File: src/rtl/button_conditioner_if.sv
// button_conditioner_if: raw button pins in, conditioned button levels and event pulses out
interface button_conditioner_if #(
    parameter int NUM_BUTTONS = 2
);
    logic [NUM_BUTTONS-1:0] button_n;
    logic [NUM_BUTTONS-1:0] button_level;
    logic [NUM_BUTTONS-1:0] button_press;
    logic [NUM_BUTTONS-1:0] button_release;
    logic [NUM_BUTTONS-1:0] button_hold;

    modport master (
        output button_n,
        input  button_level,
        input  button_press,
        input  button_release,
        input  button_hold
    );

    modport slave (
        input  button_n,
        output button_level,
        output button_press,
        output button_release,
        output button_hold
    );
endinterface

File: src/rtl/button_conditioner.sv
// button_conditioner: synchronizes, debounces and edge/hold-detects active-low push buttons
module button_conditioner #(
    parameter int NUM_BUTTONS     = 2,
    parameter int DEBOUNCE_CYCLES = 250000,
    parameter int HOLD_CYCLES     = 50000000,
    parameter int COUNT_WIDTH     = 26
) (
    input  logic                clock,
    input  logic                reset_n,
    button_conditioner_if.slave bus
);
    typedef enum logic [1:0] {
        RELEASED,
        PRESS_PENDING,
        PRESSED,
        RELEASE_PENDING
    } state_t;

    localparam logic [COUNT_WIDTH-1:0] DEB_MAX  = COUNT_WIDTH'(DEBOUNCE_CYCLES);
    localparam logic [COUNT_WIDTH-1:0] HOLD_MAX = COUNT_WIDTH'(HOLD_CYCLES);
    localparam logic [COUNT_WIDTH-1:0] ONE      = COUNT_WIDTH'(1);

    logic [NUM_BUTTONS-1:0] sync1, sync2, raw;
    state_t                 state      [NUM_BUTTONS];
    state_t                 state_next [NUM_BUTTONS];
    logic [COUNT_WIDTH-1:0] dcnt       [NUM_BUTTONS];
    logic [COUNT_WIDTH-1:0] dcnt_next  [NUM_BUTTONS];
    logic [COUNT_WIDTH-1:0] hcnt       [NUM_BUTTONS];
    logic [COUNT_WIDTH-1:0] hcnt_next  [NUM_BUTTONS];
    logic [NUM_BUTTONS-1:0] level, press, rel, hold;
    logic [NUM_BUTTONS-1:0] level_next, press_next, rel_next, hold_next;

    assign raw                = ~sync2;
    assign bus.button_level   = level;
    assign bus.button_press   = press;
    assign bus.button_release = rel;
    assign bus.button_hold    = hold;

    // Two-flop synchronizer; idles high so a reset looks like "not pressed"
    always_ff @(posedge clock or negedge reset_n) begin
        if (!reset_n) begin
            sync1 <= '1;
            sync2 <= '1;
        end else begin
            sync1 <= bus.button_n;
            sync2 <= sync1;
        end
    end

    // Per-channel state, counters and registered outputs
    always_ff @(posedge clock or negedge reset_n) begin
        if (!reset_n) begin
            state <= '{default: RELEASED};
            dcnt  <= '{default: '0};
            hcnt  <= '{default: '0};
            level <= '0;
            press <= '0;
            rel   <= '0;
            hold  <= '0;
        end else begin
            state <= state_next;
            dcnt  <= dcnt_next;
            hcnt  <= hcnt_next;
            level <= level_next;
            press <= press_next;
            rel   <= rel_next;
            hold  <= hold_next;
        end
    end

    // Debounce FSM per channel; hold counter runs while the press is accepted
    always_comb begin
        state_next = state;
        dcnt_next  = dcnt;
        hcnt_next  = hcnt;
        level_next = level;
        press_next = '0;
        rel_next   = '0;
        hold_next  = '0;
        for (int i = 0; i < NUM_BUTTONS; i++) begin
            if (state[i] == PRESSED || state[i] == RELEASE_PENDING) begin
                hcnt_next[i] = (hcnt[i] == HOLD_MAX) ? HOLD_MAX : hcnt[i] + ONE;
                hold_next[i] = (hcnt[i] == HOLD_MAX - ONE);
            end
            case (state[i])
                RELEASED: begin
                    state_next[i] = raw[i] ? PRESS_PENDING : RELEASED;
                    dcnt_next[i]  = raw[i] ? ONE : '0;
                end
                PRESS_PENDING: begin
                    if (!raw[i]) begin
                        state_next[i] = RELEASED;
                        dcnt_next[i]  = '0;
                    end else if (dcnt[i] == DEB_MAX) begin
                        state_next[i] = PRESSED;
                        level_next[i] = 1'b1;
                        press_next[i] = 1'b1;
                        dcnt_next[i]  = '0;
                        hcnt_next[i]  = '0;
                    end else begin
                        dcnt_next[i] = dcnt[i] + ONE;
                    end
                end
                PRESSED: begin
                    if (!raw[i]) begin
                        state_next[i] = RELEASE_PENDING;
                        dcnt_next[i]  = ONE;
                    end
                end
                RELEASE_PENDING: begin
                    if (raw[i]) begin
                        state_next[i] = PRESSED;
                        dcnt_next[i]  = '0;
                    end else if (dcnt[i] == DEB_MAX) begin
                        state_next[i] = RELEASED;
                        level_next[i] = 1'b0;
                        rel_next[i]   = 1'b1;
                        hold_next[i]  = 1'b0;
                        dcnt_next[i]  = '0;
                        hcnt_next[i]  = '0;
                    end else begin
                        dcnt_next[i] = dcnt[i] + ONE;
                    end
                end
            endcase
        end
    end
endmodule
File: src/flat_wrapper.sv
// flat-port wrapper written by rule: the top's interface ports become plain ports
module button_conditioner_flat 
#(
    parameter int NUM_BUTTONS     = 2,
    parameter int DEBOUNCE_CYCLES = 250000,
    parameter int HOLD_CYCLES     = 50000000,
    parameter int COUNT_WIDTH     = 26
)
  (clock, reset_n, bus_button_n, bus_button_level, bus_button_press, bus_button_release, bus_button_hold);
  button_conditioner_if #(.NUM_BUTTONS(NUM_BUTTONS)) bus_i ();
  input  logic clock;
  input  logic reset_n;
  input wire logic [$bits(bus_i.button_n)-1:0] bus_button_n;
  output wire logic [$bits(bus_i.button_level)-1:0] bus_button_level;
  output wire logic [$bits(bus_i.button_press)-1:0] bus_button_press;
  output wire logic [$bits(bus_i.button_release)-1:0] bus_button_release;
  output wire logic [$bits(bus_i.button_hold)-1:0] bus_button_hold;
  assign bus_i.button_n = bus_button_n;
  assign bus_button_level = bus_i.button_level;
  assign bus_button_press = bus_i.button_press;
  assign bus_button_release = bus_i.button_release;
  assign bus_button_hold = bus_i.button_hold;
  button_conditioner #(.NUM_BUTTONS(NUM_BUTTONS), .DEBOUNCE_CYCLES(DEBOUNCE_CYCLES), .HOLD_CYCLES(HOLD_CYCLES), .COUNT_WIDTH(COUNT_WIDTH)) u_core (.clock(clock), .reset_n(reset_n), .bus(bus_i));
endmodule
File: config.mk
export PLATFORM = ihp-sg13g2
export DESIGN_NAME = button_conditioner_flat
export DESIGN_NICKNAME = d
export VERILOG_FILES = /design/src/rtl/button_conditioner_if.sv /design/src/rtl/button_conditioner.sv /design/src/flat_wrapper.sv
export SDC_FILE = /design/constraint.sdc
export NUM_CORES = 1
export LEC_CHECK = 0
export BUFFER_PORTS_ARGS = -buffer_cell sg13g2_buf_2
export CORE_ASPECT_RATIO = 1.25
export CORE_MARGIN = 20
export CORE_UTILIZATION = 30
export CTS_BUF_LIST = sg13g2_buf_4 sg13g2_buf_8
export DETAILED_ROUTE_END_ITERATION = 12
export SLEW_MARGIN = 20
export SYNTH_ARGS = -nofsm -noshare
export SYNTH_HDL_FRONTEND = slang
export SYNTH_SLANG_ARGS = --single-unit
File: constraint.sdc
create_clock -name clock -period 1.5 [get_ports clock]
set_clock_uncertainty 0.05 [all_clocks]
set_input_delay 0.15 -clock clock [delete_from_list [all_inputs] [get_ports clock]]
set_output_delay 0.15 -clock clock [all_outputs]
set_load 0.05 [all_outputs]
# After elaboration in Yosys (flattened, before gate mapping)
# Cells that the tools add are included.
[totals]
ff_bits = 120
input_bits = 4
out_inout_bits = 8
elab_cells = 120
[op_classes]
n_addsub = 4
n_eq_ne = 26
n_mux = 66
bitwise_logic = 1
reduce_logical = 10
[op_table]
columns = ["op", "n"]
rows = [
  ["$mux 26", 18],
  ["$pmux 26 s4", 2],
  ["$add 26x1->26 const B", 4],
  ["$eq 26x26->1 const B", 4],
  ["$pmux 26 s2", 2],
  ["$eq 26x18->1 const B", 2],
  ["$mux 1", 30],
  ["$mux 2", 10],
  ["$pmux 2 s4", 2],
  ["$ne 2x2->1 const B", 6],
  ["$reduce_and 5->1", 2],
  ["$eq 2x2->1 const B", 4],
  ["$ne 2x1->1 const B", 4],
  ["$ne 3x2->1 const B", 2],
  ["$ne 3x3->1 const B", 2],
  ["$reduce_and 3->1", 2],
  ["$eq 2x1->1 const B", 2],
  ["$logic_not 2->1", 2],
  ["$pmux 1 s2", 2],
  ["$reduce_bool 2->1", 2],
  ["$logic_or 1x1->1", 2],
  ["$not 2->2", 1],
]

# Logic depth before layout (Yosys ltp)
# Gate-level depths: netlist of the first run.
[logic_depth]
depth_word = 6
mapped_depth = 8
mapped_depth_nobuf = 5

# Worst setup path before layout of the first run
# Ideal clock, no wire load.
[synth_path]
kind = "register to register"
start = "register u_core.dcnt[26] (netlist name)"
end = "register u_core.dcnt[44] (netlist name)"
setup_ns = 0.118
arrival_ns = 1.105
required_time_ns = 1.332
setup_slack_ns = 0.227
stages_incl_launch_ff = 9
n_path_buf = 3
synth_period_minus_slack_ns = 1.273
cell_sequence = "dfrbpq_1 > buf_4 > and4_1 > buf_2 > nand3_1 > buf_4 > nor3_1 > and2_1 > mux2_1"
[synth_between]
elab_chain_len = 4
elab_cells_between_ends = 6
classes_between = "1 x add/sub; 1 x eq/ne; 4 x mux"
[synth_lines]
columns = ["element", "line", "rtl"]
rows = [
  ["start, declared", "button_conditioner.sv:26", "logic [COUNT_WIDTH-1:0] dcnt [NUM_BUTTONS];"],
  ["start signal, assigned", "button_conditioner.sv:62", "dcnt <= dcnt_next;"],
  ["$add 26x1->26 or $eq 26x18->1 (tied branches)", "-", ""],
  ["$mux 26 (*)", "button_conditioner.sv:94, button_conditioner.sv:114", ""],
  ["$mux 26 (on tied branches)", "button_conditioner.sv:111, button_conditioner.sv:91", ""],
  ["$pmux 26 s4 (*)", "button_conditioner.sv:85", "case (state[i])"],
]
# Every way passes the cells marked *; elsewhere a longest branch is shown, timed or not.
# A chain may end at the register's enable or synchronous reset.

# Worst setup path in the final report of the first run
[layout_path]
start = "register u_core.dcnt[8] (netlist name)"
end = "register u_core.dcnt[19] (netlist name)"
# Same word-level chain as after synthesis.

==> results of run 1 <==
-- logic make-up after synthesis --
family	Yosys count	synth area share [%]
AND/OR/NAND/NOR	348	28.0
multiplexers	3	0.466
AO/OA/AOI/OAI	80	6.75
flip-flops	120	50.4
buffers and inverters	86	6.13
XOR/XNOR	67	8.33
-- metrics by stage --
stage | cell area (sq um) | setup slack [ps] | power (uW) | util [%] | cells
floorplan | 11700 | 227 | 4440 | - | 704
global placement | 11800 | 104 | 4510 | 31.1 | 733
detailed placement | 11800 | 100 | 4510 | 31.1 | 733
CTS | 13000 | 82.2 | 8040 | 34.4 | 792
global route | 13100 | 0.587 | 8220 | 34.5 | 796
finish | 13100 | 137 | 8000 | 34.5 | 796
-- cell type report --
| type | count | area, sq um |
|---|---|---|
| Clock buffer | 49 | 1160 |
| Clock inverter | 8 | 43.5 |
| Fill cell | 2461 | 24900 |
| Inverter | 29 | 158 |
| Multi-Input combinational cell | 498 | 5080 |
| Sequential cell | 120 | 5880 |
| Timing Repair Buffer | 92 | 784 |
-- layer usage --
metal / wire length [um] / vias to the layer above / global-route usage (%)
Metal5: 3 / - / 0
Metal4: 415 / 2 / 0
Metal3: 7260 / 69 / 6.16
Metal2: 10700 / 2259 / 12.2
Metal1: - / 2706 / -
-- critical path, stage by stage (launching register included) --
cell and delay [ps]:
dfrbpq_1 180, buf_1 120, and4_1 200, nand4_1 110, buf_1 170, nor4_1 250, xnor2_1 140, nor2_1 40
-- timing repair --
item	CTS	global route
hold endpoints to repair	2	0
resized for setup	0	4
hold buffers	2	0
setup buffers	0	4
setup endpoints to repair	0	24
-- cells in the final DEF (no fill, tap or decap) --
| cell type | Yosys | routed |
|---|---|---|
| a21oi_1 | 22 | 22 |
| nand3_1 | 43 | 43 |
| nor2_2 | 4 | 4 |
| or2_1 | 4 | 4 |
| nor3_1 | 25 | 25 |
| or4_1 | 5 | 5 |
| inv_1 | 29 | 37 |
| nor4_1 | 20 | 20 |
| dlygate4sd3_1 | 0 | 2 |
| nand2b_1 | 7 | 7 |
| a22oi_1 | 6 | 6 |
| dfrbpq_1 | 120 | 120 |
| and3_1 | 5 | 5 |
| and4_1 | 17 | 16 |
| a221oi_1 | 2 | 2 |
| and2_1 | 26 | 26 |
| buf_4 | 4 | 5 |
| nor3_2 | 2 | 2 |
| nand4_1 | 40 | 40 |
| a21o_1 | 11 | 11 |
| and4_2 | 0 | 1 |
| buf_8 | 5 | 51 |
| buf_2 | 18 | 16 |
| mux2_1 | 3 | 3 |
| xnor2_1 | 26 | 26 |
| buf_1 | 30 | 67 |
| nor4_2 | 4 | 4 |
| o21ai_1 | 39 | 39 |
| nand3b_1 | 7 | 7 |
| nor2b_1 | 7 | 7 |
| nand2_1 | 47 | 47 |
| nor2_1 | 85 | 85 |
| xor2_1 | 41 | 41 |
-- path summary, 6_finish.rpt --
path,start,end,depth (start not counted)
min,u_core.sync1[1]$_DFF_PN1_,u_core.sync2[1]$_DFF_PN1_,0
max in group asynchronous,reset_n,u_core.dcnt[8]$_DFFE_PN0P_,3
min in group asynchronous,reset_n,u_core.hcnt[17]$_DFF_PN0_,2
min reg2reg,u_core.sync1[1]$_DFF_PN1_,u_core.sync2[1]$_DFF_PN1_,0
max,u_core.dcnt[8]$_DFFE_PN0P_,u_core.dcnt[19]$_DFFE_PN0P_,7
max reg2reg,u_core.dcnt[8]$_DFFE_PN0P_,u_core.dcnt[19]$_DFFE_PN0P_,7
-- report_power, final --
| part | switching [uW] | total, uW | internal, uW |
|---|---|---|---|
| registers | 11.5 | 4360 | 4340 |
| logic | 84.8 | 124 | 38.7 |
| clock network | 1120 | 3520 | 2400 |
| total | 1220 | 8000 | 6780 |
-- state kept, by name, summed over array words and instances (netlist names) --
name,flops
u_core.bus.button_hold,2
u_core.bus.button_level,2
u_core.bus.button_press,2
u_core.bus.button_release,2
u_core.dcnt,52
u_core.hcnt,52
u_core.state,4
u_core.sync1,2
u_core.sync2,2
==> metrics, run 1 <==
nets=slightly below 800; Synth top area share=between 50% and 60%; wire per inst=about 23 um; Initial Utilization=between 30 and 40%; Mapped Area=11700 sq um; maximum vdd drop=between 6000 and 7000 uV; vias in the first global route=around 5000; tap cells=0; n_diodes=0; Worst Hold Class=reg2reg; worst-margin pin slew=~300 ps; area leader, netlist=dfrbpq_1; Gate Count Post-Synth=approximately 700; Final Hold Violating Endpoints=0; final setup fails=0; Core ar.=38000 sq um; Via density=about 6.3; final period utilization=about nine tenths; All-Layer GR Usage=approximately 4.4%; pin count of the biggest net entering global routing=17; Seq cells post-synth=120; Initial DRT Pass Iterations=4; Final Hold Slack=144 ps; pins over their fanout limit=1; Chip Width=216 um; Max Freq=0.734 GHz; crit path time final=1360 ps; CP Launch Type=register; worst-path fanout max=8; setup_tns=0 ps; reg2reg setup slack=roughly 140 ps; Clock Sinks=between 100 and 150; H-tree lvl count=5; CTS tree=done; Synth area leaders=dfrbpq_1, nor2_1, xor2_1; run status=finished with violations; max_cap viols=0; remaining antenna violation count=0; Max Slew Vio Count=0; synth cell count leaders=dfrbpq_1, nor2_1, nand2_1, nand3_1, xor2_1; synth warn=1; Yosys cell types=31; mean cell area of the mapped netlist=~17 sq um; Max-slew headroom=88.2%; WS Path Type=reg2reg; share of cells above drive strength 1=between 10% and 20%; RSZ-0062 raised after global routing=false; DR iter-0 viols=approximately 310; IO Pins=12; Clock Latency Late Sink=300 ps; Worst Path Arrival=approximately 1500 ps; Synth Flop Type=dfrbpq_1; violated checks=max-fanout violations; clock root buffer=buf_8; share of the yosys chip area belonging to registers=between 50% and 60%; power density cells=about 610 nW/um^2; Port Buf Inserts=11; top-count cell post-synth=dfrbpq_1; CP Capture Type=register; drt drc=0; hpwl dp=roughly 13000 um; CTS Buffer Depth=3; net count after synthesis=just over 700; GR Overflow Total=0; leakage power=around 1.6 uW; Layout area overhead=12.2%; initial antenna violation count=0; first-pass GRT wire length=between 30000 and 40000 um; final WL=~18000 um; clock transition at the registers of the reported paths=about 20 ps; die height=261 um; RePlAce Congestion=around 0.47; Site Rows=57; CTS buffer count=49; full die area=roughly 56000 sq um; Critical Path RT=1630 ps; vias=5036
Note: power is estimated with default switching activity, not from simulation.
==> inputs of run 2 (changes only) <==
- HOLD_SLACK_MARGIN: default -> 0.15
- clock period: 1.5 -> 1.15 ns (I/O delays scaled with it)
==> run 2 against run 1 <==
- the run ends with max-fanout violations, negative setup slack unresolved
- critical path depth did not move
- combinational power rose by 80%
- count of clock-buffer cells in the layout did not move
- via count rose by 10%
- largest power group unchanged
==> metrics, run 2 (synthesized netlist as in run 1, its figures left out) <==
run status=finished with violations; violated checks=max-fanout violations, negative setup slack; die height=between 200 and 300 um; Critical Path RT=1280 ps; Port Buf Inserts=11; CP max-delay cell=dfrbpq_1; Worst Path Arrival=between 1000 and 1500 ps; CP Launch Type=register; final WL=around 20000 um; dpl cell area=13200 sq um; Chip Width=roughly 220 um; CP Launch Point=u_core.hcnt[5]$_DFF_PN0_; hpwl dp=14300 um; drt drc=0; wire per inst=roughly 21 um; vias in the first global route=5726; clock transition at the registers of the reported paths=~20 ps; Initial Utilization=~30%; H-tree lvl count=5; final period utilization=107%; power density cells=675 nW/um^2; Worst path max stage delay=180 ps; Max Slew Vio Count=0; worst-margin pin slew=about 220 ps; n_diodes=0; max_cap viols=0; initial antenna violation count=0; Final Hold Violating Endpoints=0; placed insts=a little under 900; nets=roughly 970; fin cells=971; CTS buffer count=between 40 and 50; worst-path fanout max=5; clock root buffer=buf_8; IO Pins=12; Cell Chain, Critical Path=nand4_1 > buf_4 > nor4_2 > buf_2 > and4_1 > a21o_1 > a21oi_2; DR iter-0 viols=253; R2R Path Start=u_core.hcnt[5]$_DFF_PN0_; full die area=about 56000 sq um; All-Layer GR Usage=just under 5%; RSZ-0062 raised after global routing=true; leakage power=between 1.5 and 2 uW; Clock Latency Late Sink=about 300 ps; Max-slew headroom=between 90% and 100%; GR Overflow Total=0; share of cells above drive strength 1=a little over a quarter; Via density=5.72; first-pass GRT wire length=~34000 um; commonest cells after routing, fill and taps aside=buf_1, dfrbpq_1, buf_8; reg2reg setup slack=-80 ps; tap cells=0; Final Worst Setup Slack=-76.3 ps; Max Freq=roughly 0.82 GHz; Worst Hold Class=reg2reg; biggest regs=u_core.dcnt x52, u_core.hcnt x52, u_core.state x4; CTS Buffer Depth=3; Initial DRT Pass Iterations=4; Hold Startpoint=u_core.sync1[1]$_DFF_PN1_; crit path time final=about 1200 ps; Layout area overhead=32.8%; WS Path Type=reg2reg; CP Capture Type=register; RePlAce Congestion=roughly 0.47; commonest non-fill, non-tap cell in the layout=buf_1; Final Cell Area=15500 sq um; final setup fails=69; remaining antenna violation count=0; maximum vdd drop=between 7000 and 8000 uV; pin count of the biggest net entering global routing=17; pre-CTS setup slack=-83.6 ps; worst path bufs/invs=2; pins over their fanout limit=1; CTS tree=done; Site Rows=57; Clock Sinks=between 100 and 150; vias=5550; Core ar.=roughly 38000 sq um; critical path's top delay family=simple AND/OR/NAND/NOR gates
==> run 2: cell count changes in the layout (fill, tap and decap cells not counted), moves of 21 or more <==
cell	change
nor2_1	-26
buf_1	+95
nor2_2	+26
dfrbpq_1	-23
buf_8	+21
dfrbpq_2	+23
buf_2	+46
==> run 2: repair_timing <==
action	in CTS	in global routing
setup buffers	23	20
hold buffers	4	0
endpoints found under the setup margin	97	114
pin swaps	79	54
gates resized for setup	77	72
endpoints found under the hold margin	4	0
==> run 2: report_power, final <==
group	switching [uW]	internal, uW
clock network	1430	3130
registers	10.6	5670
logic	129	94.2
==> run 2: worst reg2reg max path, stage delays in order, from the launching register on <==
cell,delay (ps)
dfrbpq_1,180
nand4_1,130
buf_4,110
nor4_2,140
buf_2,130
and4_1,180
a21o_1,130
a21oi_2,60
==> run 2: layout make-up <==
type	count	area [sq um]
Timing Repair Buffer	267	2700
Sequential cell	120	5920
Inverter	29	158
Clock buffer	49	1160
Multi-Input combinational cell	498	5520
Fill cell	2288	22500
Clock inverter	8	43.5
==> run 2: routing by layer <==
| metal | track usage (%) | vias to the layer above | routed length, um |
|---|---|---|---|
| Metal5 | 0 | - | 0 |
| Metal4 | 0.0389 | 0 | 390 |
| Metal3 | 7.01 | 84 | 7720 |
| Metal2 | 13.1 | 2409 | 12100 |
| Metal1 | - | 3057 | - |
==> run 2: through the flow <==
stage | utilization [%] | hold slack (ps) | setup TNS, ps | power [uW]
floorplan | - | 116 | -1610 | 5800
global placement | 34.8 | 135 | -4200 | 5910
detailed placement | 34.8 | 134 | -4250 | 5910
CTS | 39.5 | 151 | -2140 | 10500
global route | 40.8 | 161 | -10330 | 10800
finish | 40.8 | 148 | -2050 | 10500
==> run 2: worst paths after layout <==
path | to | cells after the start
max in group asynchronous | u_core.hcnt[13]$_DFF_PN0_ | 4
worst min register to register | u_core.sync2[1]$_DFF_PN1_ | 0
min in group asynchronous | u_core.hcnt[8]$_DFF_PN0_ | 3
worst max register to register | u_core.hcnt[20]$_DFF_PN0_ | 7
worst min-delay path | u_core.sync2[1]$_DFF_PN1_ | 0
worst max-delay path | u_core.hcnt[20]$_DFF_PN0_ | 7
==> inputs of run 3 (changes only) <==
- ABC_CLOCK_PERIOD_IN_PS: default -> 1150
- REMOVE_ABC_BUFFERS: default -> 1
==> run 3 against run 2 <==
- the flow still finishes with violations (max-fanout violations, negative setup slack)
- count of clock-buffer cells in the layout is the same
- global-route usage is essentially flat
- maximum frequency shrank 3.1%
- clock power grew 0.9%
==> metrics, run 3 (synthesized netlist as in run 1, its figures left out) <==
run status=finished with violations; violated checks=max-fanout violations, negative setup slack; fillers=around 2300; Clock Latency Late Sink=around 300 ps; commonest non-fill, non-tap cell in the layout=buf_1; Clock power frac=a little over two fifths; power density cells=~700 nW/um^2; leakage power=between 1.5 and 2 uW; Site Rows=57; n_diodes=0; clock transition at the registers of the reported paths=approximately 20 ps; clock root buffer=buf_8; worst path bufs/invs=4; tap cells=0; area of the multi-input gates=5550 sq um; initial antenna violation count=0; RePlAce Congestion=0.476; hpwl dp=roughly 14000 um; Metal2 wire length=around 13000 um; Initial DRT Pass Iterations=4; pin count of the biggest net entering global routing=17; Chip Width=about 220 um; final WL=20800 um; Worst Path Arrival=~1400 ps; Gate power share=2.3%; max_cap viols=0; final period utilization=110%; RSZ-0062 raised after global routing=true; pins over their fanout limit=1; CTS tree=done; CP Capture Type=register; Core ar.=~38000 sq um; H-tree lvl count=5; CTS buffer count=49; Cell Chain, Critical Path=or4_1 > nor4_2 > buf_1 > nand3_1 > buf_4 > buf_8 > buf_1 > nand3b_1 > a22oi_1; first-pass GRT wire length=33600 um; placed insts=859; CP max-delay cell=or4_1; All-Layer GR Usage=4.90%; Clock Sinks=120; critical path's top delay family=simple AND/OR/NAND/NOR gates; vias in the first global route=5599; Max Slew Vio Count=0; Final Worst Setup Slack=-116 ps; fin cells=956; P_sw=between 1500 and 2000 uW; IO Pins=12; vias=about 5600; worst-path fanout max=7; WS Path Type=reg2reg; WL Metal3=between 7000 and 8000 um; GR Overflow Total=0; Register Area=a little under 6000 sq um; crit path time final=1270 ps; Max-slew headroom=91.4%; full die area=56400 sq um; share of cells above drive strength 1=~29%; Max Freq=slightly below 0.8 GHz; maximum vdd drop=slightly above 8000 uV; Sw Share=between 10% and 20%; die height=261 um; Worst path max stage delay=around 220 ps; Layout area overhead=32.2%; Top cell by count, worst path=buf_1; wire per inst=21.8 um; worst-margin pin slew=about 220 ps; Worst Hold Class=reg2reg; Final Hold Violating Endpoints=0; Initial Utilization=between 30% and 40%; CP Launch Type=register; DR iter-0 viols=282; Via density=slightly below 6; dpl cell area=about 13000 sq um; commonest cells after routing, fill and taps aside=buf_1, dfrbpq_1, buf_8; drt drc=0; internal power=roughly 8900 uW; Port Buf Inserts=11; biggest regs=u_core.dcnt x52, u_core.hcnt x52, u_core.state x4; nets=954; remaining antenna violation count=0; WL Metal4=approximately 420 um; final setup fails=86; Reg power frac=approximately 54%; Final Cell Area=~15000 sq um; Critical Path RT=1280 ps; CTS Buffer Depth=3
run 3: cell count changes in the layout (fill, tap and decap cells not counted), sizes merged:
cell,previous run,this run
buf,312,297
run 3: routing by layer:
metal / vias up / share of wire (%) / GRT usage (%)
Metal1: 3021 / - / -
Metal2: 2514 / 61 / 13.5
Metal3: 95 / 37 / 6.84
Metal4: 0 / 2.0 / 0.0156
Metal5: - / 0 / 0
run 3: path summary, 6_finish.rpt:
| check | start | end | slack, ps | cells after the start |
|---|---|---|---|---|
| setup / recovery | u_core.dcnt[8]$_DFFE_PN0P_ | u_core.dcnt[7]$_DFFE_PN0P_ | -120 | 9 |
| hold reg to reg | u_core.sync1[1]$_DFF_PN1_ | u_core.sync2[1]$_DFF_PN1_ | 150 | 0 |
| max in group asynchronous | reset_n | u_core.hcnt[33]$_DFF_PN0_ | 280 | 4 |
| min in group asynchronous | reset_n | u_core.dcnt[8]$_DFFE_PN0P_ | 400 | 2 |
| setup reg to reg | u_core.dcnt[8]$_DFFE_PN0P_ | u_core.dcnt[7]$_DFFE_PN0P_ | -120 | 9 |
| hold / removal | u_core.sync1[1]$_DFF_PN1_ | u_core.sync2[1]$_DFF_PN1_ | 150 | 0 |
run 3: per-stage QoR:
| step | worst slack (ps) | total power, uW | TNS, ps | utilization, % | hold slack (ps) |
|---|---|---|---|---|---|
| finish | -116 | 10500 | -5070 | 40.6 | 148 |
| global route | -192 | 10800 | -11280 | 40.6 | 155 |
| CTS | -107 | 10500 | -4010 | 39.5 | 151 |
| detailed placement | -137 | 5910 | -8810 | 34.2 | 134 |
| global placement | -124 | 5910 | -6320 | 34.2 | 135 |
| floorplan | -298 | 5780 | -21040 | - | 116 |
run 3: worst reg2reg max path: stages (launching register included):
cell	delay, ps
dfrbpq_2	190
or4_1	220
nor4_2	130
buf_1	110
nand3_1	110
buf_4	110
buf_8	80
buf_1	70
nand3b_1	40
a22oi_1	50
run 3: repair_timing:
action / in CTS / in global routing
setup buffers: 17 / 26
resized for setup: 103 / 76
pin swaps: 94 / 79
setup endpoints to repair: 105 / 114
endpoints found under the hold margin: 7 / 0
hold buffers: 4 / 0
run 3: power by group through the flow:
stage | clock, uW | sequential (uW) | combinational, uW
after floorplan | 0 | 5730 | 51.2
after global placement | 0 | 5720 | 187
after detailed placement | 0 | 5720 | 190
after CTS | 4640 | 5680 | 210
after global routing | 4880 | 5680 | 259
final | 4600 | 5680 | 238
run 3: final cells by class:
cell class,count,share of cell area [%]
inverter,29,1.02
clock buffer,49,7.49
multi-input combinational,498,36.0
timing repair buffer,252,16.8
sequential,120,38.4
clock inverter,8,0.282
